==> config.mk <==
export PLATFORM = ihp-sg13g2
export DESIGN_NAME = alu_issue_seq_flat
export DESIGN_NICKNAME = d
export VERILOG_FILES = /design/src/rtl/alu_issue_seq_if.sv /design/src/rtl/alu_issue_seq.sv /design/src/flat_wrapper.sv
export SDC_FILE = /design/constraint.sdc
export NUM_CORES = 1
export LEC_CHECK = 0
export ABC_CLOCK_PERIOD_IN_PS = 4300
export BUFFER_PORTS_ARGS = -buffer_cell sg13g2_buf_1
export CORE_MARGIN = 35
export CORE_UTILIZATION = 30
export CTS_CLUSTER_SIZE = 5
export DETAILED_ROUTE_END_ITERATION = 10
export HOLD_SLACK_MARGIN = 0.08
export PLACE_DENSITY_LB_ADDON = 0.25
export SYNTH_ARGS = -nofsm -noshare
export SYNTH_HDL_FRONTEND = slang
export SYNTH_SLANG_ARGS = --single-unit
==> constraint.sdc <==
create_clock -name clk -period 4.3 [get_ports clk]
set_input_delay 0.43 -clock clk [delete_from_list [all_inputs] [get_ports clk]]
set_output_delay 0.43 -clock clk [all_outputs]
set_load 0.005 [all_outputs]
==> src/rtl/alu_issue_seq_if.sv <==
// Issue sequencer bundle: upstream op handshake, ALU drive/return and
// result/status outputs.
interface alu_issue_seq_if;
    logic        in_valid;
    logic        in_ready;
    logic [5:0]  in_op;
    logic [31:0] in_a;
    logic [31:0] in_b;
    logic [5:0]  alu_signal;
    logic [31:0] alu_dataA;
    logic [31:0] alu_dataB;
    logic [31:0] alu_result;
    logic        res_valid;
    logic [31:0] res_data;
    logic        res_hi;
    logic        err;
    logic        busy;

    modport slave (
        input  in_valid, in_op, in_a, in_b, alu_result,
        output in_ready, alu_signal, alu_dataA, alu_dataB,
        output res_valid, res_data, res_hi, err, busy
    );

    modport master (
        output in_valid, in_op, in_a, in_b, alu_result,
        input  in_ready, alu_signal, alu_dataA, alu_dataB,
        input  res_valid, res_data, res_hi, err, busy
    );
endinterface

==> src/rtl/alu_issue_seq.sv <==
// Buffers ALU operations in a small FIFO and sequences them onto a
// single-cycle-latency ALU, including the long MULTU / Hi / Lo readout.
module alu_issue_seq #(
    parameter int FIFO_DEPTH = 4,
    parameter int MULT_HOLD  = 35
) (
    input  logic           clk,
    input  logic           reset,
    alu_issue_seq_if.slave bus
);
    localparam int PW = $clog2(FIFO_DEPTH);
    localparam int CW = $clog2(MULT_HOLD + 1);
    localparam logic [PW:0]   PONE     = 1;
    localparam logic [CW-1:0] CONE     = 1;
    localparam logic [CW-1:0] CNT_LAST = CW'(MULT_HOLD - 1);

    localparam logic [5:0] OP_AND   = 6'd36;
    localparam logic [5:0] OP_OR    = 6'd37;
    localparam logic [5:0] OP_ADD   = 6'd32;
    localparam logic [5:0] OP_SUB   = 6'd34;
    localparam logic [5:0] OP_SLT   = 6'd42;
    localparam logic [5:0] OP_SRL   = 6'd2;
    localparam logic [5:0] OP_MULTU = 6'd25;
    localparam logic [5:0] OP_MFHI  = 6'd16;
    localparam logic [5:0] OP_MFLO  = 6'd18;

    typedef struct packed {
        logic [5:0]  op;
        logic [31:0] a;
        logic [31:0] b;
    } entry_t;

    typedef enum logic [2:0] {
        S_IDLE, S_EXEC, S_CAP, S_MUL, S_MFHI, S_HICAP, S_LOCAP
    } state_t;

    entry_t        mem_q [FIFO_DEPTH];
    logic [PW:0]   wptr_q, rptr_q;
    state_t        state_q, state_d;
    logic [CW-1:0] cnt_q, cnt_d;
    logic [5:0]    sig_q, sig_d;
    logic [31:0]   da_q, da_d, db_q, db_d;
    logic [31:0]   rdat_q, rdat_d;
    logic          rv_q, rv_d, rhi_q, rhi_d, err_q, err_d;

    logic   full, empty, push, pop, is_simple, is_mul;
    entry_t head;

    // Extra pointer bit distinguishes full from empty on equal indices.
    assign empty = (wptr_q == rptr_q);
    assign full  = (wptr_q[PW] != rptr_q[PW]) &&
                   (wptr_q[PW-1:0] == rptr_q[PW-1:0]);
    assign push  = bus.in_valid && bus.in_ready;
    assign pop   = (state_q == S_IDLE) && !empty;
    assign head  = mem_q[rptr_q[PW-1:0]];

    always_comb begin
        is_simple = 1'b0;
        is_mul    = 1'b0;
        case (head.op)
            OP_AND, OP_OR, OP_ADD, OP_SUB, OP_SLT,
            OP_SRL, OP_MFHI, OP_MFLO: is_simple = 1'b1;
            OP_MULTU:                 is_mul    = 1'b1;
            default: ;
        endcase
    end

    always_ff @(posedge clk or negedge reset) begin
        if (!reset) begin
            wptr_q <= '0;
            rptr_q <= '0;
            for (int i = 0; i < FIFO_DEPTH; i++) mem_q[i] <= '0;
        end else begin
            if (push) begin
                mem_q[wptr_q[PW-1:0]] <= {bus.in_op, bus.in_a, bus.in_b};
                wptr_q <= wptr_q + PONE;
            end
            if (pop) rptr_q <= rptr_q + PONE;
        end
    end

    always_ff @(posedge clk or negedge reset) begin
        if (!reset) begin
            state_q <= S_IDLE;
            cnt_q   <= '0;
            sig_q   <= '0;
            da_q    <= '0;
            db_q    <= '0;
            rdat_q  <= '0;
            rv_q    <= 1'b0;
            rhi_q   <= 1'b0;
            err_q   <= 1'b0;
        end else begin
            state_q <= state_d;
            cnt_q   <= cnt_d;
            sig_q   <= sig_d;
            da_q    <= da_d;
            db_q    <= db_d;
            rdat_q  <= rdat_d;
            rv_q    <= rv_d;
            rhi_q   <= rhi_d;
            err_q   <= err_d;
        end
    end

    always_comb begin
        state_d = state_q;
        unique case (state_q)
            S_IDLE: begin
                if (pop && is_simple) state_d = S_EXEC;
                else if (pop && is_mul) state_d = S_MUL;
            end
            S_EXEC:  state_d = S_CAP;
            S_CAP:   state_d = S_IDLE;
            S_MUL:   if (cnt_q == CNT_LAST) state_d = S_MFHI;
            S_MFHI:  state_d = S_HICAP;
            S_HICAP: state_d = S_LOCAP;
            S_LOCAP: state_d = S_IDLE;
            default: state_d = S_IDLE;
        endcase
    end

    // Registered-output next values; result/err are single-cycle pulses.
    always_comb begin
        cnt_d  = cnt_q;
        sig_d  = sig_q;
        da_d   = da_q;
        db_d   = db_q;
        rdat_d = rdat_q;
        rhi_d  = rhi_q;
        rv_d   = 1'b0;
        err_d  = 1'b0;
        unique case (state_q)
            S_IDLE: begin
                sig_d = '0;
                if (pop) begin
                    if (is_simple || is_mul) begin
                        sig_d = head.op;
                        da_d  = head.a;
                        db_d  = head.b;
                        cnt_d = '0;
                    end else begin
                        err_d = 1'b1;
                    end
                end
            end
            S_EXEC: ;
            S_CAP: begin
                rdat_d = bus.alu_result;
                rhi_d  = 1'b0;
                rv_d   = 1'b1;
                sig_d  = '0;
            end
            S_MUL: begin
                cnt_d = cnt_q + CONE;
                if (cnt_q == CNT_LAST) begin
                    sig_d = OP_MFHI;
                    cnt_d = '0;
                end
            end
            S_MFHI:  sig_d = OP_MFLO;
            S_HICAP: begin
                rdat_d = bus.alu_result;
                rhi_d  = 1'b1;
                rv_d   = 1'b1;
            end
            S_LOCAP: begin
                rdat_d = bus.alu_result;
                rhi_d  = 1'b0;
                rv_d   = 1'b1;
                sig_d  = '0;
            end
            default: ;
        endcase
    end

    assign bus.in_ready   = reset && !full;
    assign bus.busy       = !empty || (state_q != S_IDLE);
    assign bus.alu_signal = sig_q;
    assign bus.alu_dataA  = da_q;
    assign bus.alu_dataB  = db_q;
    assign bus.res_valid  = rv_q;
    assign bus.res_data   = rdat_q;
    assign bus.res_hi     = rhi_q;
    assign bus.err        = err_q;
endmodule

==> src/flat_wrapper.sv <==
// flat-port wrapper written by rule: the top's interface ports become plain ports
module alu_issue_seq_flat 
#(
    parameter int FIFO_DEPTH = 4,
    parameter int MULT_HOLD  = 35
)
  (clk, reset, bus_in_valid, bus_in_op, bus_in_a, bus_in_b, bus_alu_result, bus_in_ready, bus_alu_signal, bus_alu_dataA, bus_alu_dataB, bus_res_valid, bus_res_data, bus_res_hi, bus_err, bus_busy);
  alu_issue_seq_if bus_i ();
  input  logic clk;
  input  logic reset;
  input wire logic [$bits(bus_i.in_valid)-1:0] bus_in_valid;
  input wire logic [$bits(bus_i.in_op)-1:0] bus_in_op;
  input wire logic [$bits(bus_i.in_a)-1:0] bus_in_a;
  input wire logic [$bits(bus_i.in_b)-1:0] bus_in_b;
  input wire logic [$bits(bus_i.alu_result)-1:0] bus_alu_result;
  output wire logic [$bits(bus_i.in_ready)-1:0] bus_in_ready;
  output wire logic [$bits(bus_i.alu_signal)-1:0] bus_alu_signal;
  output wire logic [$bits(bus_i.alu_dataA)-1:0] bus_alu_dataA;
  output wire logic [$bits(bus_i.alu_dataB)-1:0] bus_alu_dataB;
  output wire logic [$bits(bus_i.res_valid)-1:0] bus_res_valid;
  output wire logic [$bits(bus_i.res_data)-1:0] bus_res_data;
  output wire logic [$bits(bus_i.res_hi)-1:0] bus_res_hi;
  output wire logic [$bits(bus_i.err)-1:0] bus_err;
  output wire logic [$bits(bus_i.busy)-1:0] bus_busy;
  assign bus_i.in_valid = bus_in_valid;
  assign bus_i.in_op = bus_in_op;
  assign bus_i.in_a = bus_in_a;
  assign bus_i.in_b = bus_in_b;
  assign bus_i.alu_result = bus_alu_result;
  assign bus_in_ready = bus_i.in_ready;
  assign bus_alu_signal = bus_i.alu_signal;
  assign bus_alu_dataA = bus_i.alu_dataA;
  assign bus_alu_dataB = bus_i.alu_dataB;
  assign bus_res_valid = bus_i.res_valid;
  assign bus_res_data = bus_i.res_data;
  assign bus_res_hi = bus_i.res_hi;
  assign bus_err = bus_i.err;
  assign bus_busy = bus_i.busy;
  alu_issue_seq #(.FIFO_DEPTH(FIFO_DEPTH), .MULT_HOLD(MULT_HOLD)) u_core (.clk(clk), .reset(reset), .bus(bus_i));
endmodule
==> ihp-sg13g2_excerpts/config.mk <==
# Excerpt of ihp-sg13g2/config.mk
# The design's config.mk overrides what is set with ?=.
export DONT_USE_CELLS += \
sg13g2_lgcp_1 \
sg13g2_sighold \
sg13g2_slgcp_1 \
sg13g2_dfrbp_2
export MIN_ROUTING_LAYER    ?= Metal2
export MAX_ROUTING_LAYER    ?= Metal5
==> ihp-sg13g2_excerpts/tech.lef <==
# Excerpt of ihp-sg13g2/lef/sg13g2_tech.lef
LAYER Metal2
  TYPE ROUTING ;
  DIRECTION VERTICAL ;
  PITCH 0.48 ;
  WIDTH 0.20 ;
END Metal2
LAYER Metal3
  TYPE ROUTING ;
  DIRECTION HORIZONTAL ;
  PITCH 0.42 ;
  WIDTH 0.20 ;
END Metal3
LAYER Metal4
  TYPE ROUTING ;
  DIRECTION VERTICAL ;
  PITCH 0.48 ;
  WIDTH 0.20 ;
END Metal4
LAYER Metal5
  TYPE ROUTING ;
  DIRECTION HORIZONTAL ;
  PITCH 0.42 ;
  WIDTH 0.20 ;
END Metal5
# Excerpt of ihp-sg13g2/lef/sg13g2_stdcell.lef
SITE CoreSite
  CLASS CORE ;
  SIZE 0.48 BY 3.78 ;
END CoreSite
==> ihp-sg13g2_excerpts/setRC.tcl <==
# Excerpt of ihp-sg13g2/setRC.tcl
# kohm/um and pF/um, for estimates until the routed wires are extracted.
set_layer_rc -layer Metal2 -resistance 2.53519E-03 -capacitance 1.69121E-04
set_layer_rc -layer Metal3 -resistance 1.54329E-03 -capacitance 1.82832E-04
set_layer_rc -layer Metal4 -resistance 6.31424E-04 -capacitance 1.66454E-04
set_layer_rc -layer Metal5 -resistance 6.84051E-04 -capacitance 8.57431E-05
set_wire_rc -signal -resistance 2.07259E-03 -capacitance 1.73072E-04
set_wire_rc -clock -resistance 2.48603E-03 -capacitance 1.44812E-04
==> ihp-sg13g2_excerpts/cells.lib <==
/* An excerpt, not the whole library; the values are those that the flow read. Cells: for some kinds
   of gate, the type with the most total area after synthesis of the first run. It also covers part
   of the worst setup path after layout of the first run. Delay tables are given for some arcs of
   that path, cut to the rows and columns near its slews and loads. Where several tables fit an
   arc's edges, the slowest sets its delay; tables that set no delay on this path are left out. The
   other tables are samples, cut to their first index points. Other cells, attributes and tables are
   omitted. */
/* ihp-sg13g2/lib/sg13g2_stdcell_typ_1p20V_25C.lib */
library (sg13g2_stdcell_typ_1p20V_25C) {
  delay_model : table_lookup;
  capacitive_load_unit (1,pf);
  leakage_power_unit : "1pW";
  time_unit : "1ns";
  voltage_unit : "1V";
  nom_temperature : 25;
  nom_voltage : 1.2;
  operating_conditions (sg13g2_stdcell_typ_1p20V_25C) {
    process : 1;
    temperature : 25;
    voltage : 1.2;
  }
  power_lut_template (POWER_7x7ds1) {
    variable_1 : input_transition_time;
    variable_2 : total_output_net_capacitance;
  }
  lu_table_template (TIMING_DELAY_7x7ds1) {
    variable_1 : input_net_transition;
    variable_2 : total_output_net_capacitance;
  }
  power_lut_template (passive_POWER_7x1ds1) {
    variable_1 : input_transition_time;
  }
  cell (sg13g2_buf_1) {
    area : 7.2576;
    pin (X) {
      direction : "output";
      function : "A";
      timing () {
        related_pin : "A";
        timing_sense : positive_unate;
        timing_type : combinational;
        cell_rise (TIMING_DELAY_7x7ds1) {
          index_1 ("0.0186, 0.0966, 0.174, 0.3294, 0.6408, 1.263");
          index_2 ("0.039, 0.0648, 0.108, 0.18");
          values ( \
            "0.158891, 0.230819, 0.350969, 0.551218", \
            "0.192875, 0.26469, 0.385024, 0.585176", \
            "0.214343, 0.286279, 0.406452, 0.606907", \
            "0.246186, 0.317797, 0.437829, 0.63809", \
            "0.292117, 0.363637, 0.483223, 0.683356", \
            "0.358203, 0.429152, 0.5489, 0.747993" \
          );
        }
      }
    }
    pin (A) {
      direction : "input";
      capacitance : 0.00226339;
      rise_capacitance : 0.00229273;
      fall_capacitance : 0.00223405;
    }
  }
  cell (sg13g2_buf_16) {
    area : 45.36;
    cell_leakage_power : 1385.39;
    pin (X) {
      direction : "output";
      function : "A";
    }
    pin (A) {
      direction : "input";
      capacitance : 0.0170499;
      rise_capacitance : 0.0173358;
      fall_capacitance : 0.016764;
    }
  }
  cell (sg13g2_dfrbpq_1) {
    area : 48.9888;
    cell_leakage_power : 510.516;
    pin (Q) {
      direction : "output";
      function : "IQ";
    }
    pin (CLK) {
      direction : "input";
      capacitance : 0.00276968;
      rise_capacitance : 0.00296935;
      fall_capacitance : 0.00253673;
      internal_power () {
        rise_power (passive_POWER_7x1ds1) {
          index_1 ("0.0186, 0.0966, 0.174");
          values ( \
            "0.0110468, 0.0106605, 0.0106869" \
          );
        }
      }
    }
    pin (D) {
      direction : "input";
      capacitance : 0.00141962;
      rise_capacitance : 0.00140953;
      fall_capacitance : 0.00142972;
    }
    pin (RESET_B) {
      direction : "input";
      capacitance : 0.00508666;
      rise_capacitance : 0.00509659;
      fall_capacitance : 0.00507838;
    }
    ff (IQ,IQN) {
      clear : "RESET_B'";
      clocked_on : "CLK";
      next_state : "D";
    }
  }
  cell (sg13g2_mux2_1) {
    area : 18.144;
    cell_leakage_power : 246.339;
    pin (X) {
      direction : "output";
      function : "(!S*A0)+(S*A1)";
      internal_power () {
        related_pin : "S";
        rise_power (POWER_7x7ds1) {
          index_1 ("0.0186, 0.0966, 0.174");
          index_2 ("0.001, 0.0234");
          values ( \
            "0.00907677, 0.00945737", \
            "0.00898543, 0.00934673", \
            "0.00895423, 0.00924473" \
          );
        }
      }
    }
    pin (A0) {
      direction : "input";
      capacitance : 0.00278055;
      rise_capacitance : 0.00282301;
      fall_capacitance : 0.00273808;
    }
    pin (A1) {
      direction : "input";
      capacitance : 0.00288461;
      rise_capacitance : 0.0029269;
      fall_capacitance : 0.00284232;
    }
    pin (S) {
      direction : "input";
      capacitance : 0.00505031;
      rise_capacitance : 0.00509659;
      fall_capacitance : 0.00500403;
    }
  }
  cell (sg13g2_mux4_1) {
    area : 38.1024;
    pin (X) {
      direction : "output";
      function : "(A0*(!S0*!S1))+(A1*(S0*!S1))+(A2*(!S0*S1))+(A3*(S0*S1))";
      timing () {
        related_pin : "S0";
        timing_sense : negative_unate;
        timing_type : combinational;
        when : "(A2 * !A3 * S1)";
        cell_fall (TIMING_DELAY_7x7ds1) {
          index_1 ("0.174, 0.3294");
          index_2 ("0.0234, 0.039");
          values ( \
            "0.3404, 0.380296", \
            "0.377372, 0.417106" \
          );
        }
      }
    }
    pin (A0) {
      direction : "input";
      capacitance : 0.0027824;
      rise_capacitance : 0.00282588;
      fall_capacitance : 0.00273892;
    }
    pin (A1) {
      direction : "input";
      capacitance : 0.00275974;
      rise_capacitance : 0.00280055;
      fall_capacitance : 0.00271894;
    }
    pin (A2) {
      direction : "input";
      capacitance : 0.00278105;
      rise_capacitance : 0.0028228;
      fall_capacitance : 0.0027393;
    }
    pin (A3) {
      direction : "input";
      capacitance : 0.00284281;
      rise_capacitance : 0.00288339;
      fall_capacitance : 0.00280222;
    }
    pin (S0) {
      direction : "input";
      capacitance : 0.00824878;
      rise_capacitance : 0.00983066;
      fall_capacitance : 0.0066669;
    }
    pin (S1) {
      direction : "input";
      capacitance : 0.00501805;
      rise_capacitance : 0.0050733;
      fall_capacitance : 0.0049628;
    }
  }
  cell (sg13g2_nand2_1) {
    area : 7.2576;
    cell_leakage_power : 81.2456;
    pin (Y) {
      direction : "output";
      function : "!(A*B)";
    }
    pin (A) {
      direction : "input";
      capacitance : 0.00288593;
      rise_capacitance : 0.00292764;
      fall_capacitance : 0.00284422;
    }
    pin (B) {
      direction : "input";
      capacitance : 0.00297812;
      rise_capacitance : 0.00309603;
      fall_capacitance : 0.0028602;
    }
  }
  cell (sg13g2_nor4_2) {
    area : 21.7728;
    pin (Y) {
      direction : "output";
      function : "!(A+B+C+D)";
      timing () {
        related_pin : "A";
        timing_sense : negative_unate;
        timing_type : combinational;
        cell_fall (TIMING_DELAY_7x7ds1) {
          index_1 ("0.0186, 0.0966, 0.174");
          index_2 ("0.001, 0.0468");
          values ( \
            "0.0276348, 0.0841821", \
            "0.0613894, 0.131976", \
            "0.0820734, 0.169756" \
          );
        }
      }
    }
    pin (A) {
      direction : "input";
      capacitance : 0.00575888;
      rise_capacitance : 0.00569235;
      fall_capacitance : 0.0058254;
    }
    pin (B) {
      direction : "input";
      capacitance : 0.00571716;
      rise_capacitance : 0.00569981;
      fall_capacitance : 0.0057345;
    }
    pin (C) {
      direction : "input";
      capacitance : 0.00567206;
      rise_capacitance : 0.00570015;
      fall_capacitance : 0.00564397;
    }
    pin (D) {
      direction : "input";
      capacitance : 0.00553397;
      rise_capacitance : 0.00571868;
      fall_capacitance : 0.00534926;
    }
  }
  cell (sg13g2_or2_2) {
    area : 10.8864;
    pin (X) {
      direction : "output";
      function : "(A+B)";
      timing () {
        related_pin : "B";
        timing_sense : positive_unate;
        timing_type : combinational;
        cell_fall (TIMING_DELAY_7x7ds1) {
          index_1 ("0.0186, 0.0966, 0.174");
          index_2 ("0.001, 0.0468");
          values ( \
            "0.114227, 0.192783", \
            "0.148559, 0.22736", \
            "0.176515, 0.256731" \
          );
        }
      }
    }
    pin (A) {
      direction : "input";
      capacitance : 0.00245609;
      rise_capacitance : 0.00244437;
      fall_capacitance : 0.00246782;
    }
    pin (B) {
      direction : "input";
      capacitance : 0.00228363;
      rise_capacitance : 0.00233603;
      fall_capacitance : 0.00223122;
    }
  }
}
* The excerpt's cells in the synthesized netlist of the first run
** Instances and area
- dfrbpq_1 :: number 400, area of all instances 19595.5 µm²
- mux2_1 :: number 377, area of all instances 6840.3 µm²
- mux4_1 :: number 70, area of all instances 2667.2 µm²
- buf_16 :: number 8, area of all instances 362.9 µm²
- buf_1 :: number 24, area of all instances 174.2 µm²
- nand2_1 :: number 23, area of all instances 166.9 µm²
- nor4_2 :: number 3, area of all instances 65.3 µm²
- or2_2 :: number 1, area of all instances 10.9 µm²
- other types (24) :: number 139, area of all instances 1409.7 µm²
- all cells :: number 1045, area of all instances 31292.9 µm²

* Cell delays on the worst setup path of the routed design of the first run
Extracted parasitics: loads include the wires, and delays are computed at the effective capacitance, not at the whole load.
** Launch
- Path type :: reg2reg
- Launch clock arrival :: 0.3185 ns
** Arc by arc
- dfrbpq_1 :: timing arc CLK to Q, transitions rise to rise, input wire delay 0.0000 ns, slew at the input 0.0219 ns, fanout 2, output load 0.0057 pF, cell delay 0.1717 ns
- buf_1 :: timing arc A to X, transitions rise to rise, input wire delay 0.0000 ns, slew at the input 0.0341 ns, fanout 8, output load 0.0833 pF, cell delay 0.2883 ns
- buf_1 :: timing arc A to X, transitions rise to rise, input wire delay 0.0008 ns, slew at the input 0.3419 ns, fanout 6, output load 0.0698 pF, cell delay 0.3328 ns
- mux4_1 :: timing arc S0 to X, transitions rise to fall, input wire delay 0.0010 ns, slew at the input 0.2883 ns, fanout 5, output load 0.0259 pF, cell delay 0.3737 ns
- or2_2 :: timing arc B to X, transitions fall to fall, input wire delay 0.0004 ns, slew at the input 0.1084 ns, fanout 3, output load 0.0192 pF, cell delay 0.1841 ns
- nor3_2 :: timing arc B to Y, transitions fall to rise, input wire delay 0.0002 ns, slew at the input 0.0563 ns, fanout 2, output load 0.0129 pF, cell delay 0.1301 ns
- nor4_2 :: timing arc A to Y, transitions rise to fall, input wire delay 0.0002 ns, slew at the input 0.1152 ns, fanout 3, output load 0.0155 pF, cell delay 0.0899 ns
- nor2_2 :: timing arc A to Y, transitions fall to rise, input wire delay 0.0004 ns, slew at the input 0.0600 ns, fanout 8, output load 0.0988 pF, cell delay 0.3381 ns
- buf_1 :: timing arc A to X, transitions rise to rise, input wire delay 0.0016 ns, slew at the input 0.4164 ns, fanout 7, output load 0.0668 pF, cell delay 0.3346 ns
- buf_1 :: timing arc A to X, transitions rise to rise, input wire delay 0.0022 ns, slew at the input 0.2767 ns, fanout 8, output load 0.0534 pF, cell delay 0.2748 ns
- mux2_1 :: timing arc S to X, transitions rise to fall, input wire delay 0.0013 ns, slew at the input 0.2227 ns, fanout 1, output load 0.0046 pF, cell delay 0.2134 ns
** At the end point
- Arrival :: 3.0582 ns
- Data required time :: 4.5158 ns
- Slack :: 1.4575 ns

==> results of run 1 <==
cell type report:
| class | instances | area share, % |
|---|---|---|
| clock buffer | 97 | 11.8 |
| inverter | 8 | 0.117 |
| multi-input combinational | 566 | 28.6 |
| sequential | 400 | 52.5 |
| timing repair buffer | 358 | 6.97 |
state kept, by name, indices dropped and copies added, names as in the netlist:
signal	count
u_core.bus.alu_dataA	32
u_core.wptr_q	3
u_core.state_q	3
u_core.bus.err	1
u_core.bus.alu_dataB	32
u_core.rptr_q	3
u_core.mem_q	280
u_core.bus.alu_signal	6
u_core.bus.res_valid	1
u_core.bus.res_data	32
u_core.cnt_q	6
u_core.bus.res_hi	1
how the worst max path moves through the flow:
| stage | end | slack, ns | cells past startpoint |
|---|---|---|---|
| 3_5_place_dp | u_core.bus.alu_dataA[19] | 1.33 | 10 |
| 3_3_place_gp | u_core.bus.alu_dataA[19] | 1.37 | 10 |
| 4_1_cts | u_core.bus.alu_dataA[21] | 1.30 | 10 |
| 2_1_floorplan | u_core.bus.alu_dataA[10] | 2.80 | 9 |
| 5_1_grt | u_core.bus.alu_dataA[21] | 1.25 | 10 |
| 6_report | u_core.bus.alu_dataA[21] | 1.46 | 10 |
stage by stage:
stage / hold slack (ns) / cells / total power, W / instance area [µm²]
floorplan: 0.268 / 1045 / 0.0114 / 31300
global placement: 0.281 / 1332 / 0.0123 / 32900
detailed placement: 0.278 / 1332 / 0.0124 / 32900
CTS: 0.227 / 1429 / 0.0170 / 37300
global route: 0.131 / 1429 / 0.0176 / 37300
finish: 0.282 / 1429 / 0.0168 / 37300
worst reg2reg max path, stage by stage (launching register included):
cell and delay [ns]:
sg13g2_dfrbpq_1 0.17, sg13g2_buf_1 0.29, sg13g2_buf_1 0.33, sg13g2_mux4_1 0.37, sg13g2_or2_2 0.18, sg13g2_nor3_2 0.13
sg13g2_nor4_2 0.09, sg13g2_nor2_2 0.34, sg13g2_buf_1 0.34, sg13g2_buf_1 0.28, sg13g2_mux2_1 0.21
logic make-up (layout without fill, tap and decap cells):
family / after synthesis / after routing / synth area share [%]
compound gates: 31 / 31 / 0.991
xor+xnor: 10 / 10 / 0.464
buf+inv: 79 / 463 / 3.29
flops: 400 / 400 / 62.6
mux: 447 / 447 / 30.4
simple gates: 78 / 78 / 2.25
cell usage in the layout (no fill, tap or decap), drive strengths merged:
cell	instances
or2	2
or3	1
nand3	4
nor2	14
xor2	5
a21o	4
a21oi	9
o21ai	16
buf	455
nand4	1
inv	8
and2	6
mux4	70
dfrbpq	400
mux2	377
nor2b	8
nand3b	1
a22oi	2
and3	1
nand2	23
nor4	3
xnor2	5
nor3	7
nand2b	7
metal layers:
metal,GRT usage [%],part of all wire [%],up-vias,wire (µm)
Metal1,-,-,5022,-
Metal5,0,0.045,-,28
Metal2,11.7,49,4490,30800
Metal3,9.72,51,35,31700
Metal4,0,0.37,4,235
power by group through the flow:
stage	Sequential, W	Combinational [W]	Clock [W]
floorplan	0.00802	0.00341	0
global placement	0.00821	0.00413	0
detailed placement	0.00823	0.00414	0
CTS	0.00820	0.00415	0.00465
global route	0.00834	0.00445	0.00481
finish	0.00818	0.00403	0.00460
==> impl_metrics.env, run 1 <==
export IMPL_largest_net_degree_at_the_start_of_global_routing=17
export IMPL_worst_path_most_repeated_cell="sg13g2_buf_1"
export IMPL_place_gp_congestion=0.557
export IMPL_share_clk_of_total_power_pct=27.3
export IMPL_cell_depth_of_the_worst_min_delay_path=2
export IMPL_sequential_fraction_of_design_power_pct=48.7
export IMPL_global_route_wire_length_before_repair_um=91900
export IMPL_final_min_period_over_clock_period_pct=66.1
export IMPL_worstReg2RegStart="u_core.rptr_q[0]"
export IMPL_syn_num_nets=1150
export IMPL_status="complete, but fails checks"
export IMPL_area_growth_synth_to_final_pct=19.2
export IMPL_critical_path_startpoint="u_core.rptr_q[0]"
export IMPL_syn_mean_instance_area_um2=29.9
export IMPL_postCtsResizedCells=0
export IMPL_cell_internal_pwr_w=0.0133
export IMPL_number_of_global_route_vias_before_repair=11100
export IMPL_ant_nets=0
export IMPL_max_cap_violations=0
export IMPL_multiInputGateArea_um2=10700
export IMPL_unique_cell_type_count_in_the_yosys_netlist=32
export IMPL_worst_ep_arrival_time_ns=3.06
export IMPL_cts_root_to_sink_buffers=3
export IMPL_yosys_top_cells_count="400 x sg13g2_dfrbpq_1, 377 x sg13g2_mux2_1, 70 x sg13g2_mux4_1"
export IMPL_seq_area_um2=19600
export IMPL_globalRoute_totalOverflow=0
export IMPL_layout_filler_cells=6042
export IMPL_fp_coreArea_um2=102000
export IMPL_critical_path_buf_inv_count=4
export IMPL_power_share_switching_pct=20.7
export IMPL_antenna_found_initial=2
export IMPL_ys_ff_latch=400
export IMPL_n_antenna_cell=0
export IMPL_timing_final_hold_violations=0
export IMPL_worstPathMaxFanout=8
export IMPL_unrepaired_setup_endpoints_after_global_routing="false"
export IMPL_critical_path_slowest_cell="sg13g2_mux4_1"
export IMPL_slew_limit_headroom_pct=74.2
export IMPL_combPwrFrac_pct=24.0
export IMPL_post_cts_setup_buffers=0
export IMPL_setup_worst_path_end_class="flop"
export IMPL_timing_hold_worst_endpoint="u_core.bus.alu_signal[4]"
export IMPL_vdd_ir_drop_worst_v=0.00337
export IMPL_skew_ns=0.0339
export IMPL_finalSetupTns_ns=0
export IMPL_synth_top_area_share_pct=62.6
export IMPL_num_rows=84
export IMPL_floorplan_die_area_um2=154000
export IMPL_hold_path_class="flop to flop"
export IMPL_yosysMostFrequentCell="sg13g2_dfrbpq_1"
export IMPL_period_minus_slack_ns=2.84
export IMPL_final_util_pct=36.4
export IMPL_worst_r2r_path_depth=10
export IMPL_remaining_drc_errors=0
export IMPL_postLayoutSetupSlackWorst_ns=1.46
export IMPL_tritoncts="built"
export IMPL_timing_worst_slew_pin_value_ns=0.648
export IMPL_fmax_ghz=0.352
export IMPL_viasPerCell=6.68
export IMPL_worst_path_largest_cell_delay_ns=0.37
export IMPL_synth_warnings=1
export IMPL_grt_total_usage_pct=5.32
export IMPL_pre_cts_slack_ns=1.33
export IMPL_taps=0
export IMPL_first_pass_iters=4
export IMPL_place_port_buffers=211
export IMPL_rr_endpoint="u_core.bus.alu_dataA[21]"
export IMPL_dp_hpwl_um=47200
export IMPL_syn_inst=1045
export IMPL_crit_type="flop to flop"
export IMPL_cp_cell_sequence="buf_1, buf_1, mux4_1, or2_2, nor3_2, nor4_2, nor2_2, buf_1, buf_1, mux2_1"
export IMPL_power_per_cell_area_nw_per_um2=451
export IMPL_cts_reportedPaths_clkPinSlew_ns=0.02
export IMPL_timing_final_max_slew_violations=0
export IMPL_num_nets_final=1536
export IMPL_wl_per_cell_um=43.9
export IMPL_floorplan_die_height_um=393
export IMPL_setup_worst_path_start_class="flop"
export IMPL_timing_critical_path_required_ns=4.52
export IMPL_synth_cell_area_um2=31300
export IMPL_cellLeakagePower_nw=4390
export IMPL_initial_core_util_pct=30.6
export IMPL_cts_htree_levels=4
export IMPL_switching_power_w=0.00348
export IMPL_path_delay_family="buffers and inverters"
export IMPL_max_fanout_violation_count=1
export IMPL_synth_top_cells_by_area="sg13g2_dfrbpq_1 63%, sg13g2_mux2_1 22%, sg13g2_mux4_1 8.5%"
export IMPL_violations="max-fanout violations"
export IMPL_final_layout_size_suffix_gt1_share_pct=7.42
export IMPL_synth_main_ff_cell="sg13g2_dfrbpq_1"
export IMPL_routed_via_count=9551
export IMPL_r2r_slack_ns=1.46
export IMPL_design_portCount=212
export IMPL_finalSetupViolations=0
export IMPL_clkLatencyLatePin_ns=0.35
export IMPL_root_buffer="sg13g2_buf_16"
export IMPL_cts_made_buffers=97
export IMPL_hold_path_startpoint="u_core.bus.alu_signal[4]"
export IMPL_dieWidth_um=393
export IMPL_routed_wirelength_um=62700
export IMPL_cts_sinks=400
export IMPL_yosysSeqAreaShare_pct=62.6
export IMPL_ctsHoldBuffers=0
export IMPL_drt_first_iter_violations=342
export IMPL_yosysTopAreaCell="sg13g2_dfrbpq_1"
No activity file was read; power rests on OpenSTA's default activity.
==> inputs of run 2 (changes only) <==
- ABC_CLOCK_PERIOD_IN_PS: 4300 -> 2900
- clock period: 4.3 -> 2.9 ns (I/O delays scaled with it)
==> impl_metrics.env, run 2 (synthesized netlist as in run 1, its figures left out) <==
export IMPL_dp_hpwl_um=47000
export IMPL_grt_total_usage_pct=5.35
export IMPL_area_growth_synth_to_final_pct=19.9
export IMPL_dr_wl_metal3_um=32700
export IMPL_cts_htree_levels=4
export IMPL_taps=0
export IMPL_setup_worst_path_end_class="flop"
export IMPL_finish_cell_count_without_fillers=1443
export IMPL_pre_cts_slack_ns=0.676
export IMPL_worst_r2r_path_depth=10
export IMPL_period_minus_slack_ns=2.14
export IMPL_cts_reportedPaths_clkPinSlew_ns=0.02
export IMPL_crit_type="flop to flop"
export IMPL_hold_path_class="input port to flop"
export IMPL_cell_depth_of_the_worst_min_delay_path=2
export IMPL_max_fanout_violation_count=1
export IMPL_first_pass_iters=4
export IMPL_finalSetupTns_ns=0
export IMPL_clkLatencyLatePin_ns=0.34
export IMPL_n_antenna_cell=0
export IMPL_routed_via_count=9574
export IMPL_power_per_cell_area_nw_per_um2=666
export IMPL_num_rows=84
export IMPL_place_port_buffers=211
export IMPL_timing_worst_slew_pin_value_ns=0.429
export IMPL_layout_cells_most_common_list="400 x sg13g2_dfrbpq_1, 377 x sg13g2_mux2_1, 352 x sg13g2_buf_1"
export IMPL_drt_first_iter_violations=338
export IMPL_floorplan_die_height_um=393
export IMPL_dieWidth_um=393
export IMPL_drt_metal2_wl_um=30000
export IMPL_top_register="u_core.mem_q"
export IMPL_timing_final_max_slew_violations=0
export IMPL_num_nets_final=1550
export IMPL_largest_register_ffs=280
export IMPL_postCtsResizedCells=0
export IMPL_length_of_routed_metal4_wiring_um=257
export IMPL_worst_ep_arrival_time_ns=2.35
export IMPL_viasPerCell=6.63
export IMPL_status="complete, but fails checks"
export IMPL_placed_cell_area_um2=33100
export IMPL_max_cap_violations=0
export IMPL_timing_final_hold_violations=0
export IMPL_worstPathMaxFanout=8
export IMPL_final_min_period_over_clock_period_pct=73.9
export IMPL_tritoncts="built"
export IMPL_antenna_found_initial=2
export IMPL_multiInputGateArea_um2=10700
export IMPL_globalRoute_totalOverflow=0
export IMPL_routed_wirelength_um=63000
export IMPL_remaining_drc_errors=0
export IMPL_place_gp_congestion=0.553
export IMPL_postLayoutSetupSlackWorst_ns=0.756
export IMPL_skew_ns=0.0124
export IMPL_timing_critical_path_required_ns=3.11
export IMPL_cts_sinks=400
export IMPL_largest_net_degree_at_the_start_of_global_routing=17
export IMPL_layout_filler_cells=6078
export IMPL_cellLeakagePower_nw=4370
export IMPL_cts_made_buffers=97
export IMPL_number_of_global_route_vias_before_repair=11400
export IMPL_placedCellCount=1342
export IMPL_initial_core_util_pct=30.6
export IMPL_design_portCount=212
export IMPL_finish_instance_area_um2=37500
export IMPL_setup_worst_path_start_class="flop"
export IMPL_global_route_wire_length_before_repair_um=92200
export IMPL_layout_commonest_cell="sg13g2_dfrbpq_1"
export IMPL_cts_root_to_sink_buffers=3
export IMPL_fp_coreArea_um2=102000
export IMPL_wl_per_cell_um=43.7
export IMPL_floorplan_die_area_um2=154000
export IMPL_violations="max-fanout violations"
export IMPL_vdd_ir_drop_worst_v=0.0152
export IMPL_post_cts_setup_buffers=0
export IMPL_root_buffer="sg13g2_buf_16"
export IMPL_finalSetupViolations=0
export IMPL_slew_limit_headroom_pct=82.9
export IMPL_final_layout_size_suffix_gt1_share_pct=8.39
export IMPL_unrepaired_setup_endpoints_after_global_routing="false"
export IMPL_ant_nets=0
export IMPL_fmax_ghz=0.466
export IMPL_seq_area_um2=19600
## run 2: cell count changes in the layout (fill, tap and decap cells not counted), sizes merged
| cell | before | now |
|---|---|---|
| dlygate4sd3 | 0 | 4 |
| buf | 455 | 465 |
## run 2: power breakdown
part,internal (W),switching (W)
logic,0.00371,0.00230
registers,0.0112,0.000890
clock network,0.00484,0.00199
## run 2: cell type report
cell class / instances / share of cell area [%]
clock buffer: 97 / 11.7
inverter: 8 / 0.116
timing repair buffer: 372 / 7.49
sequential: 400 / 52.2
multi-input combinational: 566 / 28.4
## run 2: path summary, 6_finish.rpt
check                                               from                        to  slack, ns
worst min-delay path                  bus_alu_result[15]   u_core.bus.res_data[15]       0.16
worst max-delay path                    u_core.rptr_q[0]  u_core.bus.alu_dataA[25]       0.76
max in group asynchronous                          reset         u_core.mem_q[121]       1.10
worst min register to register  u_core.bus.alu_signal[5]  u_core.bus.alu_signal[5]       0.28
min in group asynchronous                          reset          u_core.mem_q[21]       0.52
worst max register to register          u_core.rptr_q[0]  u_core.bus.alu_dataA[25]       0.76
## run 2: timing repair
action | in CTS | in global routing
hold endpoints to repair | 4 | 0
hold buffers | 4 | 0
endpoints found under the setup margin | 0 | 0
## run 2: worst max-delay path, stage by stage, from the launching register on
cell	delay (ns)
sg13g2_dfrbpq_1	0.26
sg13g2_buf_2	0.22
sg13g2_buf_1	0.17
sg13g2_mux4_1	0.24
sg13g2_inv_1	0.09
sg13g2_nor4_2	0.19
sg13g2_nor4_2	0.08
sg13g2_nor2_2	0.07
sg13g2_buf_2	0.19
sg13g2_buf_1	0.27
sg13g2_mux2_1	0.22
## run 2: metrics by stage
step | util [%] | hold WS, ns | power [W]
after CTS | 36.6 | 0.0809 | 0.0253
after floorplan | - | 0.268 | 0.0169
final | 36.6 | 0.156 | 0.0250
after global placement | 32.3 | 0.280 | 0.0183
after detailed placement | 32.3 | 0.277 | 0.0184
after global routing | 36.6 | 0.0956 | 0.0261
## run 2: layer usage
layer	global-route usage, %	part of all wire (%)
Metal2	11.5	48
Metal3	10.0	52
Metal5	0	0.044
Metal4	0	0.41
==> inputs of run 3 (changes only) <==
- ABC_CLOCK_PERIOD_IN_PS: 2900 -> 2200
- clock period: 2.9 -> 2.2 ns (I/O delays scaled with it)
==> impl_metrics.env, run 3 (synthesized netlist as in run 1, its figures left out) <==
export IMPL_cellLeakagePower_nw=4320
export IMPL_timing_critical_path_required_ns=2.41
export IMPL_final_util_pct=38.0
export IMPL_unrepaired_setup_endpoints_after_global_routing="false"
export IMPL_place_port_buffers=211
export IMPL_number_of_global_route_vias_before_repair=11700
export IMPL_hold_path_class="input port to flop"
export IMPL_num_rows=84
export IMPL_switching_power_w=0.00679
export IMPL_largest_register_ffs=280
export IMPL_worstPathMaxFanout=8
export IMPL_vdd_ir_drop_worst_v=0.00901
export IMPL_design_portCount=212
export IMPL_finalSetupViolations=0
export IMPL_postCtsResizedCells=0
export IMPL_cts_htree_levels=4
export IMPL_floorplan_die_area_um2=154000
export IMPL_num_nets_final=1634
export IMPL_worst_path_largest_cell_delay_ns=0.26
export IMPL_top_register="u_core.mem_q"
export IMPL_routed_wirelength_um=63100
export IMPL_cts_root_to_sink_buffers=3
export IMPL_cp_cell_sequence="buf_8, mux4_1, nand2b_1, nor4_2, nor4_2, nor2_2, buf_4, buf_1, mux2_1"
export IMPL_status="complete, but fails checks"
export IMPL_grt_total_usage_pct=5.33
export IMPL_final_min_period_over_clock_period_pct=88.8
export IMPL_viasPerCell=6.48
export IMPL_power_share_switching_pct=20.5
export IMPL_fmax_ghz=0.512
export IMPL_wl_per_cell_um=41.3
export IMPL_crit_type="flop to flop"
export IMPL_max_cap_violations=0
export IMPL_routed_via_count=9899
export IMPL_first_pass_iters=4
export IMPL_cts_reportedPaths_clkPinSlew_ns=0.02
export IMPL_initial_core_util_pct=30.6
export IMPL_layout_cells_most_common_list="400 x sg13g2_dfrbpq_1, 377 x sg13g2_mux2_1, 347 x sg13g2_buf_1"
export IMPL_post_cts_setup_buffers=0
export IMPL_fp_coreArea_um2=102000
export IMPL_skew_ns=0.00934
export IMPL_cts_made_buffers=97
export IMPL_timing_worst_slew_pin_value_ns=0.468
export IMPL_finalSetupTns_ns=0
export IMPL_power_per_cell_area_nw_per_um2=850
export IMPL_clkLatencyLatePin_ns=0.33
export IMPL_worst_ep_arrival_time_ns=2.16
export IMPL_floorplan_die_height_um=393
export IMPL_combPwrFrac_pct=24.4
export IMPL_share_clk_of_total_power_pct=27.1
export IMPL_setup_worst_path_start_class="flop"
export IMPL_globalRoute_totalOverflow=0
export IMPL_critical_path_slowest_cell="sg13g2_dfrbpq_1"
export IMPL_violations="max-fanout violations"
export IMPL_sequential_fraction_of_design_power_pct=48.5
export IMPL_remaining_drc_errors=0
export IMPL_period_minus_slack_ns=1.95
export IMPL_slew_limit_headroom_pct=81.3
export IMPL_antenna_found_initial=0
export IMPL_tritoncts="built"
export IMPL_timing_final_max_slew_violations=0
export IMPL_drt_first_iter_violations=299
export IMPL_n_antenna_cell=0
export IMPL_final_layout_size_suffix_gt1_share_pct=8.64
export IMPL_cell_internal_pwr_w=0.0263
export IMPL_taps=0
export IMPL_place_gp_congestion=0.564
export IMPL_finish_instance_area_um2=38900
export IMPL_layout_commonest_cell="sg13g2_dfrbpq_1"
export IMPL_root_buffer="sg13g2_buf_16"
export IMPL_timing_final_hold_violations=0
export IMPL_worst_path_most_repeated_cell="sg13g2_nor4_2"
export IMPL_setup_worst_path_end_class="flop"
export IMPL_global_route_wire_length_before_repair_um=92700
export IMPL_max_fanout_violation_count=1
export IMPL_largest_net_degree_at_the_start_of_global_routing=17
export IMPL_dp_hpwl_um=46900
export IMPL_ant_nets=0
export IMPL_area_growth_synth_to_final_pct=24.4
export IMPL_cts_sinks=400
export IMPL_placed_cell_area_um2=33200
export IMPL_dieWidth_um=393
export IMPL_r2r_slack_ns=0.25
run 3: per-layer routing:
metal	share of wire, %	GRT usage [%]	wire length, µm	vias to the layer above
Metal5	0	0	0	-
Metal4	0.53	0	335	0
Metal3	51	9.84	32100	29
Metal2	49	11.6	30600	4653
Metal1	-	-	-	5217
run 3: cell type report:
| cell class | count | area [µm²] |
|---|---|---|
| flip-flops and latches | 400 | 19600 |
| multi-input cells | 566 | 10700 |
| repair buffers | 456 | 4210 |
| clock buffers | 97 | 4400 |
| fillers | 5951 | 63500 |
| inverters | 8 | 43.5 |
run 3: what timing repair did:
action                                  4_1_cts  5_1_grt
endpoints found under the setup margin        0        0
endpoints found under the hold margin       178        7
hold buffers                                 80        2
run 3: worst paths after layout:
kind / startpoint / endpoint / cells past startpoint
max reg2reg: u_core.rptr_q[0] / u_core.bus.alu_dataB[3] / 9
min reg2reg: u_core.bus.alu_signal[4] / u_core.bus.alu_signal[4] / 2
min in group asynchronous: reset / u_core.mem_q[220] / 2
min: bus_in_a[0] / u_core.mem_q[102] / 2
max in group asynchronous: reset / u_core.mem_q[1] / 6
max: u_core.rptr_q[0] / u_core.bus.alu_dataB[3] / 9
run 3: power groups by stage:
stage	clock network (W)	logic, W	registers (W)
floorplan	0	0.00666	0.0157
global placement	0	0.00814	0.0161
detailed placement	0	0.00817	0.0161
CTS	0.00908	0.00829	0.0161
global route	0.00938	0.00887	0.0163
finish	0.00896	0.00808	0.0160
run 3: worst max-delay path, delay by kind of cell (launching register included):
family                 cells  cell delay [ns]
DFF                        1             0.26
muxes                      2             0.47
and+or+nand+nor            4             0.57
buffers and inverters      3             0.53
run 3: stage by stage:
stage | hold slack, ns | total power (W) | std cells | setup WS (ns)
2_1_floorplan | 0.268 | 0.0223 | 1045 | 0.702
3_3_place_gp | 0.277 | 0.0242 | 1348 | 0.238
3_5_place_dp | 0.279 | 0.0243 | 1348 | 0.175
4_1_cts | 0.0826 | 0.0334 | 1525 | 0.183
5_1_grt | 0.0830 | 0.0346 | 1527 | 0.0756
6_report | 0.132 | 0.0331 | 1527 | 0.247
